<file path="src/rtl/led_share_ctrl.sv">
// rtl/led_share_ctrl.sv - LED owner arbiter with button debounce, pattern generator and HPS passthrough
module led_share_ctrl #(
    parameter int DEBOUNCE_CYCLES  = 1000000,
    parameter int HEARTBEAT_CYCLES = 25000000,
    parameter int HOLD_CYCLES      = 250000000
) (
    input  logic       clk_clk,
    input  logic       reset_reset,
    input  logic [1:0] button_n,
    input  logic [3:0] dipsw,
    input  logic [7:0] hps_led,
    output logic [7:0] led,
    output logic [1:0] owner,
    output logic [1:0] btn_level,
    output logic [1:0] btn_press
);

    localparam int DB_W   = (DEBOUNCE_CYCLES  > 2) ? $clog2(DEBOUNCE_CYCLES)  : 1;
    localparam int HB_W   = (HEARTBEAT_CYCLES > 2) ? $clog2(HEARTBEAT_CYCLES) : 1;
    localparam int HOLD_W = (HOLD_CYCLES      > 2) ? $clog2(HOLD_CYCLES)      : 1;

    localparam logic [DB_W-1:0]   DB_LAST   = DB_W'(DEBOUNCE_CYCLES - 1);
    localparam logic [HB_W-1:0]   HB_LAST   = HB_W'(HEARTBEAT_CYCLES - 1);
    localparam logic [HOLD_W-1:0] HOLD_LAST = HOLD_W'(HOLD_CYCLES - 1);

    typedef enum logic [1:0] {
        OWN_PATTERN  = 2'b00,
        OWN_HPS      = 2'b01,
        OWN_OVERRIDE = 2'b10
    } owner_t;

    owner_t state, state_next;

    logic [1:0]        sync1, sync2;
    logic [DB_W-1:0]   db_cnt [2];
    logic [HB_W-1:0]   tick_cnt;
    logic              tick;
    logic [7:0]        hps_q;
    logic              act;
    logic [HOLD_W-1:0] idle_cnt;
    logic              hb;
    logic [7:0]        walk;
    logic [7:0]        pat_cnt;
    logic [7:0]        ov;
    logic [7:0]        led_next;
    logic              unused_dipsw;

    assign unused_dipsw = dipsw[2];
    assign owner        = state;
    assign tick         = (tick_cnt == HB_LAST);
    assign act          = (hps_led != hps_q);

    // Two-flop synchronizer; idle level of the buttons is high.
    always_ff @(posedge clk_clk) begin
        if (reset_reset) begin
            sync1 <= 2'b11;
            sync2 <= 2'b11;
        end else begin
            sync1 <= button_n;
            sync2 <= sync1;
        end
    end

    // A level is accepted only after DEBOUNCE_CYCLES consecutive differing cycles.
    always_ff @(posedge clk_clk) begin
        if (reset_reset) begin
            btn_level <= 2'b11;
            btn_press <= 2'b00;
            for (int i = 0; i < 2; i++) db_cnt[i] <= '0;
        end else begin
            for (int i = 0; i < 2; i++) begin
                btn_press[i] <= 1'b0;
                if (sync2[i] == btn_level[i]) begin
                    db_cnt[i] <= '0;
                end else if (db_cnt[i] == DB_LAST) begin
                    btn_level[i] <= sync2[i];
                    btn_press[i] <= ~sync2[i];
                    db_cnt[i]    <= '0;
                end else begin
                    db_cnt[i] <= db_cnt[i] + DB_W'(1);
                end
            end
        end
    end

    always_ff @(posedge clk_clk) begin
        if (reset_reset) begin
            tick_cnt <= '0;
            hb       <= 1'b0;
            walk     <= 8'h01;
            pat_cnt  <= 8'h00;
        end else begin
            tick_cnt <= tick ? '0 : tick_cnt + HB_W'(1);
            if (tick) begin
                hb      <= ~hb;
                walk    <= {walk[6:0], walk[7]};
                pat_cnt <= pat_cnt + 8'd1;
            end
        end
    end

    // Idle counter reloads on every hps_led change, whoever owns the LEDs.
    always_ff @(posedge clk_clk) begin
        if (reset_reset) begin
            hps_q    <= 8'h00;
            idle_cnt <= '0;
        end else begin
            hps_q <= hps_led;
            if (act) begin
                idle_cnt <= HOLD_LAST;
            end else if (idle_cnt != '0) begin
                idle_cnt <= idle_cnt - HOLD_W'(1);
            end
        end
    end

    always_ff @(posedge clk_clk) begin
        if (reset_reset) begin
            state <= OWN_PATTERN;
        end else begin
            state <= state_next;
        end
    end

    always_comb begin
        state_next = state;
        if (dipsw[3]) begin
            state_next = OWN_HPS;
        end else begin
            case (state)
                OWN_PATTERN: begin
                    if (btn_press[0]) state_next = OWN_OVERRIDE;
                    else if (act)     state_next = OWN_HPS;
                end
                OWN_HPS: begin
                    if (btn_press[0])                  state_next = OWN_OVERRIDE;
                    else if (idle_cnt == '0 && !act)   state_next = OWN_PATTERN;
                end
                OWN_OVERRIDE: begin
                    if (btn_press[0]) state_next = OWN_PATTERN;
                end
                default: state_next = OWN_PATTERN;
            endcase
        end
    end

    always_ff @(posedge clk_clk) begin
        if (reset_reset) begin
            ov <= 8'h00;
        end else if (state == OWN_OVERRIDE && btn_press[1]) begin
            ov <= ov + 8'd1;
        end
    end

    always_comb begin
        led_next = 8'h00;
        case (state)
            OWN_PATTERN: begin
                case (dipsw[1:0])
                    2'b00:   led_next = {7'b0, hb};
                    2'b01:   led_next = walk;
                    2'b10:   led_next = pat_cnt;
                    default: led_next = 8'h00;
                endcase
            end
            OWN_HPS:      led_next = hps_led;
            OWN_OVERRIDE: led_next = ov;
            default:      led_next = 8'h00;
        endcase
    end

    always_ff @(posedge clk_clk) begin
        if (reset_reset) begin
            led <= 8'h00;
        end else begin
            led <= led_next;
        end
    end

endmodule
</file>
<file path="config.mk">
export PLATFORM = ihp-sg13g2
export DESIGN_NAME = led_share_ctrl
export DESIGN_NICKNAME = d
export VERILOG_FILES = /design/src/rtl/led_share_ctrl.sv
export SDC_FILE = /design/constraint.sdc
export NUM_CORES = 1
export LEC_CHECK = 0
export BUFFER_PORTS_ARGS = -buffer_cell sg13g2_buf_4
export CAP_MARGIN = 25
export CORE_AREA = 20 20 203 206
export DETAILED_ROUTE_END_ITERATION = 12
export DIE_AREA = 0 0 223 226
export HOLD_SLACK_MARGIN = 0.08
export PLACE_DENSITY = 0.63
export RECOVER_POWER = 25
export SKIP_CTS_REPAIR_TIMING = 1
export SLEW_MARGIN = 20
export SYNTH_ARGS = -nofsm -noshare
export SYNTH_HDL_FRONTEND = slang
export SYNTH_SLANG_ARGS = --single-unit
</file>
<file path="constraint.sdc">
create_clock -name clk_clk -period 1.5 [get_ports clk_clk]
set_clock_uncertainty 0.2 [all_clocks]
set_input_delay 0.075 -clock clk_clk [delete_from_list [all_inputs] [get_ports clk_clk]]
set_output_delay 0.075 -clock clk_clk [all_outputs]
set_load 0.01 [all_outputs]
</file>
* Word-level counts from Yosys, hierarchy flattened
Memories as Yosys holds them, arrays and structs flattened.
Index checks and enable logic that the tools add are counted.
** Storage, ports and cells
- Latch bits :: 0
- Memory bits (writable) :: 40
- Memories kept :: 1
- Bits of input ports :: 16
- Bits in read-only memories :: 0
- Register bits after elaboration :: 104
- Output and inout bits :: 14
- Word-level logic and storage cells :: 111
** Cells by class
- Mux-type cells :: 41
- $add $sub $neg :: 6
- Shift-type cells :: 0
- Multipliers :: 0
- Bitwise logic cells :: 13
- Eq/ne operators :: 16
- Div/mod/pow operators :: 0
- Order comparisons :: 0
- Reductions and logical operators :: 17
** Memories
- db_cnt :: words 2, width 20, rd ports 2, clocked after Yosys merged registers in 0, wr ports 2, RTL line 35 : logic [DB_W-1:0] db_cnt [2];
** Operator list (count)
- $mux W20 :: 6
- $mux W28 :: 2
- $pmux W8 S3 :: 2
- $add A20 B1 Y20 const B :: 2
- $eq A20 B20 Y1 const B :: 2
- $logic_not A28 Y1 :: 1
- $reduce_bool A28 Y1 :: 1
- $sub A28 B1 Y28 const B :: 1
- $add A25 B1 Y25 const B :: 1
- $eq A25 B25 Y1 const B :: 1
- $mux W1 :: 25
- $add A8 B1 Y8 const B :: 2
- $mux W2 :: 5
- $ne A3 B3 Y1 const B :: 3
- $ne A4 B4 Y1 const B :: 2
- $ne A8 B8 Y1 :: 1
- $not A1 Y1 :: 7
- $or A1 B1 Y1 :: 6
- $pmux W2 S3 :: 1
- $reduce_and A3 Y1 :: 2
- $reduce_or A2 Y1 :: 3
- $reduce_or A3 Y1 :: 2
- $eq A2 B1 Y1 const B :: 2
- $eq A2 B2 Y1 const B :: 2
- 7 further kinds :: 11

* Longest topological paths before layout
Gate-level depths: netlist (run 1).
An unclocked memory read counts as a cell.
- Depth in word-level cells :: 8
- Mapped depth :: 10
- Mapped depth without buffers :: 5

* Least setup slack after synthesis (run 1)
Ideal clock, no wire load.
- Path kind :: reg-to-reg
- Start point :: reg idle_cnt[4]
- End point :: reg idle_cnt[9]
- Cell stages (with the launch flop) :: 9
- Slack :: 17 ps
- Library setup time :: 130 ps
- Data arrival time :: 1154 ps
- Clock period less this slack :: 1483 ps
- Buffers on the path :: 3
- Required time :: 1170 ps
- Path through :: dfrbpq_1 or4_1 or4_1 buf_1 or3_1 buf_2 buf_4 and4_1 nor3_1
** Between the ends
- Word-level cells in the longest chain between the ends :: 3
- Elaborated cells between the ends (all ways) :: 5
- Those cells by class :: add/sub (1); mux (2); reduce/logical (2)
** Ends and longest elaborated chain
- start: declaration :: RTL line 40 : logic [HOLD_W-1:0] idle_cnt;
- start signal: assignment :: RTL line 112 : idle_cnt <= idle_cnt - HOLD_W'(1);
- $sub A28 B1 Y28 :: RTL line 112
- $mux W28 :: RTL line 111 : end else if (idle_cnt != '0) begin
- $mux W28 :: RTL line 109 : if (act) begin
Parallel ways exist; a longest one is shown, timed or not. The select of a mux whose other input is x is not followed.
A chain may end at the register's enable or synchronous reset.

* Worst setup path in the final report (run 1)
- Start point :: reg idle_cnt[7]
- End point :: reg idle_cnt[7]
** Between the ends
- Word-level cells in the longest chain between the ends :: 1
- Elaborated cells between the ends (all ways) :: 2
- Those cells by class :: add/sub (1); reduce/logical (1)
** Ends and longest elaborated chain (RTL line)
- $sub A28 B1 Y28 / $reduce_bool A28 Y1 (equally long branches) :: 112, 111
Parallel ways exist; a longest one is shown, timed or not.

==> summary.txt, run 1 <==
Yosys
  • Post-synthesis sequential area ratio: between 50% and 60%
  • Yosys top cell by area: dfrbpq_1
  • Synth area leaders: dfrbpq_1 53%, nor2_1 5.6%, xor2_1 5.4%, xnor2_1 4.5%, a21oi_1 2.8%
  • Syn avg cell area: 17.7 µm²
  • Distinct cells, synth: 32
  • Post-synthesis cell count: 744
  • Synth Flop Type: dfrbpq_1
  • Cell Area, Synth: ~13000 µm²
  • YS warnings: 1
  • Yosys top cell area share: 53.4%
  • Register bit total from synthesis: about 140

Die
  • Die Span Y: 226 µm
  • Die W: approximately 220 µm
  • I/O pins: 30
  • Die ar.: 50400 µm²
  • Tapcell count: 0
  • Initial Util: 39.9%
  • Core ar.: 33100 µm²
  • # rows: 48

GRT
  • Tot GR Track Use: under 10%
  • First-pass GRT wire length: 33800 µm
  • GRT overflow: 0
  • Initial antenna violation count: 0
  • Largest net degree at the start of global routing: 17
  • Vias in the first global route: 5849

Pwr
  • Post-layout power: 10.1 mW
  • Sequential share of power: 51.9%
  • Peak VDD IR: 7680 µV
  • Sw Pwr: 1.55 mW
  • LEAKAGE: 1070 nW
  • Clock share of power: 45.0%
  • Combinational power share: 3.0%
  • Pwr/cell area: 581 nW/µm²
  • Sw Share: 15.3%
  • P_int: 8.56 mW

Final layout
  • NumNets Final: 1094
  • Area grow syn2layout: 31.9%
  • Diode count: 0
  • Fillcell total: 1874
  • Most frequent cells in the layout: 144 x tiehi, 139 x dfrbpq_1, 104 x buf_1
  • Layout cell share with drive strength beyond 1: between 10% and 20%
  • Most common cell after layout, fill and taps aside: tiehi
  • Layout Utilization: between 50% and 60%
  • Final Non-Filler Cells: 1092
  • Area of the multi-input gates: between 5000 and 6000 µm²
  • Register area: 7060 µm²
  • Post-route cell area: 17400 µm²

CTS
  • TritonCTS Sinks: 144
  • Clock tree buffer depth: 3
  • Clock-pin slew on the worst setup and hold paths: roughly 0.03 ns
  • Clock Tree Root: buf_8
  • CTS buffer count: 49
  • CTS tree: built
  • Htree depth: 5
  • Latest clock arrival within the worst-skew pair: 0.37 ns

Setup path
  • Reg2Reg Depth: 6
  • CP endpoint kind: flop
  • Crit path launch type: flop
  • Setup CP Type: flop to flop
  • Register-to-register setup slack: 0.03 ns
  • CP required: 1.55 ns
  • CP arrival: 1.52 ns
  • Maximum fanout along the worst path: 8

Worst hold path
  • Worst Hold Path Cells: 1
  • Min-delay worst type: flop to flop

Route
  • Vias: approximately 5700
  • DRC errors left: 0
  • DRT Wirelength: about 21000 µm
  • Via density: 5.22
  • Length of the first detailed-routing pass in iterations: 4
  • Antenna Nets Post-Route: 0
  • Post-DR wirelength/cell: 19.4 µm
  • DRT iter0 DRCs: 232

Timing
  • Fmax: 0.679 GHz
  • Setup violations, final: 0
  • Worst-Margin Slew: 0.295 ns
  • Period utilisation layout: 98.1%
  • Final TNS setup: 0 ns
  • Fin crit period: ~1.5 ns
  • RSZ-0062 raised after global routing: yes
  • Max Slew Vio Count: 0
  • Max-fanout violation count: 1
  • Hold_ws: 0.0959 ns
  • Fin. Hold Viols: 0
  • Worst rel slew slack: 88.2%
  • Fin worst setup slack: 0.0281 ns

Placement
  • RePlAce Congestion: 0.463
  • Placed inst area: 15100 µm²
  • DP HPWL: 14800 µm
  • Placed cells: 978
  • Port bufs: 28
  • Pre-CTS setup slack: around 0.019 ns

Status
  • Status: finished with violations
  • Failing checks: max-fanout violations

Run
  • Max cap viols: 0
-- area by class of cell --
class / instances / share of cell area (%)
clock buffers: 49 / 8.64
clock inverters: 16 / 0.500
inverters: 23 / 0.719
multi-input cells: 528 / 32.4
flip-flops and latches: 144 / 40.6
tie cells: 144 / 6.00
repair buffers: 188 / 11.2
-- synth_stat cells, types with 5 or more instances --
cell type and number:
dfrbpq_1 144, nor2_1 102, xor2_1 49, nand2_1 44, a21oi_1 41, xnor2_1 41, nand4_1 31, buf_1 28
nand3_1 28, nor3_1 27, inv_1 23, o21ai_1 19, and3_1 17, and4_1 17, nand2b_1 15, a22oi_1 14
nor2b_1 13, nor4_1 13, and2_1 11, buf_2 11, mux2_1 9, or3_1 8, or4_1 7, nor4_2 6
buf_4 5, or2_1 5
-- sequential cells by signal, summed over array words and instances (netlist names) --
name,flops
owner,2
led,8
hps_q,8
sync1,2
tick_cnt,25
idle_cnt,28
ov,8
pat_cnt,8
sync2,2
btn_press,2
hb,1
btn_level,2
db_cnt,40
walk,8
-- critical path, cell delays in order, from the launching register on --
cell and delay, ns:
dfrbpq_2 0.18, or4_1 0.24, or4_1 0.23, or3_1 0.18, buf_4 0.10, and3_1 0.10
mux2_1 0.14
-- power groups by stage --
stage	sequential (mW)	clock (mW)	combinational, mW
CTS	5.25	4.63	0.251
finish	5.25	4.56	0.308
global placement	5.29	0	0.248
detailed placement	5.29	0	0.249
global route	5.25	4.85	0.343
floorplan	5.29	0	0.153
-- kinds of logic after synthesis --
group           Yosys count  share of synthesized area [%]
compound gates           76                           5.49
xor+xnor                 90                           9.90
buf+inv                  71                           4.51
flops                   144                           53.4
mux                       9                           1.24
other cells               1                         0.0550
simple gates            353                           25.4
-- worst paths after layout --
path | start | to
max | idle_cnt[7] | idle_cnt[7]
min | sync1[0] | sync2[0]
max reg2reg | idle_cnt[7] | idle_cnt[7]
min reg2reg | sync1[0] | sync2[0]
-- per-layer routing --
layer | vias up | GRT usage, % | routed length [µm] | share of wire [%]
Metal5 | - | 0 | 4 | 0.019
Metal4 | 2 | 0.121 | 269 | 1.3
Metal3 | 63 | 9.31 | 8970 | 42
Metal2 | 2430 | 13.4 | 12000 | 56
Metal1 | 3209 | - | - | -
Power figures use the tool's default switching activity.
==> run 2: changes to the inputs <==
Settings changed: ABC_AREA set to 1, CORE_AREA 20 20 203 206 to 20 20 198 201, DIE_AREA 0 0 223 226 to 0 0 218 221, PLACE_DENSITY 0.63 to not set.
==> run 2 against run 1 <==
  * The flow finishes with violations (max-fanout violations, negative setup slack)
  * Worst setup slack worse by 0.33 ns
  * Non-clock buffer count grew 85
  * Area after synthesis shrank 6.0%
  * Power increased by 0.11%
  * Flip-flop and latch count stayed put
  * Critical path depth increased by 9
  * Via count increased by 6.9%
  * Combinational power decreased by 3%
  * Largest cell class unchanged
==> summary.txt, run 2 <==
GRT
  • Tot GR Track Use: 5.76% (+0.16 points)
  • Vias in the first global route: 5955 (+1.8%)
  • Largest net degree at the start of global routing: 17 (unchanged)
  • Initial antenna violation count: 0 (unchanged)
  • First-pass GRT wire length: 33400 µm (-1.3%)
  • GRT overflow: 0 (unchanged)

Setup path
  • Cell count along the critical path: 15 (+9)
  • CP required: 1.54 ns (about the same)
  • Worst-path cell chain: nand2_2 -> nor2b_2 -> nand2_2 -> nor2b_2 -> nand3_1 -> nor2b_2 -> nand2_2 -> nor2b_2 -> nand2_2 -> nor3_2 -> nand3_1 -> nor3_2 -> buf_1 -> nand3_1 -> a21oi_1
  • Setup CP Type: flop to flop
  • Peak per-stage delay on the critical path: 0.18 ns (-0.06 ns)
  • Cell family with most CP delay: simple AND/OR/NAND/NOR gates
  • Maximum fanout along the worst path: 5 (-3)
  • Reg2Reg Depth: 15 (+9)
  • Slowest cell on crit path: dfrbpq_2
  • CP arrival: 1.85 ns (+0.33 ns)
  • Worst path bufs/invs: 1 (unchanged)
  • Crit path launch type: flop
  • CP endpoint kind: flop

Yosys
  • Most frequent cell after synthesis: dfrbpq_1
  • Post-synthesis cell count: 784 (+5.4%)
  • Largest family of logic cells by synthesized area: simple AND/OR/NAND/NOR gates
  • Distinct cells, synth: 29 (-9.4%)
  • YS warnings: 1 (unchanged)
  • Yosys top cell area share: 56.9% (+3.4 points)
  • Synth top cells by count: 144 x dfrbpq_1, 113 x nor2_1, 111 x inv_1, 94 x nor3_1, 85 x nand2_1
  • Simple-gate share of the synthesized area: 27.5% (+2.1 points)
  • Register bit total from synthesis: 144 (unchanged)
  • Post-synthesis compound-gate area fraction: 6.95% (+1.5 points)
  • Synth area leaders: dfrbpq_1 57%, nor3_1 6.9%, nor2_1 6.6%, nand2_1 5.0%, inv_1 4.9%
  • Xor and xnor fraction of the mapped netlist area: 2.34% (-7.6 points)
  • Cell Area, Synth: 12400 µm² (-6.0%)
  • Yosys top cell by area: dfrbpq_1
  • Syn avg cell area: 15.8 µm² (-11%)
  • Synth Flop Type: dfrbpq_1
  • Post-synthesis sequential area ratio: 56.9% (+3.4 points)
  • Fraction of synthesized area in multiplexers: 0% (-1.2 points)

Pwr
  • Pwr/cell area: 552 nW/µm² (-5.0%)
  • P_int: 8.56 mW (about the same)
  • Peak VDD IR: 13100 µV (+70%)
  • Clock share of power: 45.3% (+0.3 points)
  • LEAKAGE: 940 nW (-12%)
  • Combinational power share: 2.9% (about the same)
  • Sequential share of power: 51.8% (about the same)
  • Post-layout power: 10.1 mW (+0.11%)
  • Sw Pwr: 1.56 mW (+0.89%)
  • Sw Share: 15.5% (+0.12 points)

Final layout
  • Most flops, register: db_cnt
  • Layout cell share with drive strength beyond 1: 23.2% (+12 points)
  • Largest regs: db_cnt: 40 flops, idle_cnt: 28 flops, tick_cnt: 25 flops
  • Final Non-Filler Cells: 1244 (+14%)
  • Area grow syn2layout: 47.9%
  • Largest register FFs: 40 (unchanged)
  • Layout Utilization: 58.1% (+5.5 points)
  • NumNets Final: 1246 (+14%)
  • Most common cell after layout, fill and taps aside: buf_1
  • Most frequent cells in the layout: 179 x buf_1, 144 x tiehi, 131 x dfrbpq_1
  • Post-route cell area: 18300 µm² (+5.4%)
  • Diode count: 0 (unchanged)

Timing
  • Max Slew Vio Count: 0 (unchanged)
  • Worst rel slew slack: 83.6% (-4.7 points)
  • Setup violations, final: 82 (+82)
  • Fmax: 0.555 GHz (-18%)
  • RSZ-0062 raised after global routing: yes
  • Final TNS setup: -11.02 ns (-11.02 ns)
  • Fin worst setup slack: -0.302 ns (-0.330 ns)
  • Fin. Hold Viols: 0 (unchanged)
  • Worst-Margin Slew: 0.412 ns (+0.117 ns)
  • Fin crit period: 1.80 ns (+0.330 ns)
  • Hold_ws: 0.0836 ns (-0.0123 ns)
  • Period utilisation layout: 120% (+22 points)
  • Max-fanout violation count: 1 (unchanged)

Worst hold path
  • Min-delay worst type: flop to flop
  • Worst Hold Path Cells: 1 (unchanged)

Placement
  • Pre-CTS setup slack: -0.260 ns (-0.279 ns)
  • DP HPWL: 15100 µm (+1.7%)
  • RePlAce Congestion: 0.474 (+2.4%)
  • Placed inst area: 15200 µm² (+0.83%)
  • Port bufs: 28 (unchanged)
  • Placed cells: 1114 (+14%)

Route
  • Length of the first detailed-routing pass in iterations: 4 (unchanged)
  • Antenna Nets Post-Route: 0 (unchanged)
  • Post-DR wirelength/cell: 17.7 µm (-9.0%)
  • Via density: 4.90 (-6.2%)
  • Vias: 6097 (+6.9%)
  • DR top layer: Metal4
  • WL Metal2: 13200 µm (+10%)
  • Metal3 WL: 8450 µm (-5.9%)
  • DRC errors left: 0 (unchanged)
  • DRT iter0 DRCs: 228 (-1.7%)
  • DRT Wirelength: 22000 µm (+3.7%)
  • WL Metal4: 373 µm (+39%)

Die
  • Die Span Y: 221 µm (-2.2%)
  • # rows: 47 (-2.1%)
  • Die W: 218 µm (-2.2%)
  • Initial Util: 39.3% (-0.57 points)
  • Core ar.: 31600 µm² (-4.7%)
  • I/O pins: 30 (unchanged)
  • Die ar.: 48200 µm² (-4.4%)
  • Tapcell count: 0 (unchanged)

CTS
  • Clock tree buffer depth: 3 (unchanged)
  • Clock Tree Root: buf_8
  • CTS tree: built
  • CTS buffer count: 49 (unchanged)
  • Latest clock arrival within the worst-skew pair: 0.38 ns (about the same)
  • TritonCTS Sinks: 144 (unchanged)
  • Htree depth: 5 (unchanged)
  • Clock-pin slew on the worst setup and hold paths: 0.03 ns (about the same)

Status
  • Failing checks: max-fanout violations, negative setup slack
  • Status: finished with violations

Run
  • Max cap viols: 0 (unchanged)
[run 2: changes by cell type in the layout (fill, tap and decap cells not counted), sizes merged, moves of 10 or more]
cell / before / now
xnor2: 41 / 8
nor2b: 13 / 25
and4: 17 / 0
nand2: 44 / 94
o21ai: 19 / 29
nor3: 29 / 104
buf: 200 / 284
nand4: 31 / 10
inv: 39 / 128
and3: 17 / 2
xor2: 49 / 12
[run 2: layout make-up]
| class | instances | area [µm²] |
|---|---|---|
| Inverter | 112 | 664 |
| Clock inverter | 16 | 87.1 |
| Clock buffer | 49 | 1500 |
| Sequential cell | 144 | 7080 |
| Multi-Input combinational cell | 506 | 5200 |
| Timing Repair Buffer | 273 | 2770 |
| Fill cell | 1697 | 13200 |
| Tie cell | 144 | 1050 |
[run 2: final timing paths]
check | from | endpoint | slack, ns
worst max-delay path | db_cnt[0][0] | db_cnt[0][18] | -0.30
worst min register to register | sync1[1] | sync2[1] | 0.08
worst min-delay path | sync1[1] | sync2[1] | 0.08
worst max register to register | db_cnt[0][0] | db_cnt[0][18] | -0.30
[run 2: cells by family (layout without fill, tap and decap cells)]
logic type | Yosys count | in the layout
AO/OA/AOI/OAI | 91 | 91
AND/OR/NAND/NOR | 395 | 395
XOR/XNOR | 20 | 20
other | 1 | 144
buffers and inverters | 133 | 450
flip-flops | 144 | 144
[run 2: per-layer routing]
metal,vias up,track usage (%)
Metal3,83,8.55
Metal2,2583,15.3
Metal1,3431,-
Metal4,0,0
Metal5,-,0
[run 2: power by group through the flow]
stage / clock network [mW] / registers, mW / logic [mW]
2_1_floorplan: 0 / 5.28 / 0.128
3_3_place_gp: 0 / 5.28 / 0.219
3_5_place_dp: 0 / 5.28 / 0.220
4_1_cts: 4.64 / 5.24 / 0.222
5_1_grt: 4.85 / 5.24 / 0.332
6_report: 4.58 / 5.24 / 0.298
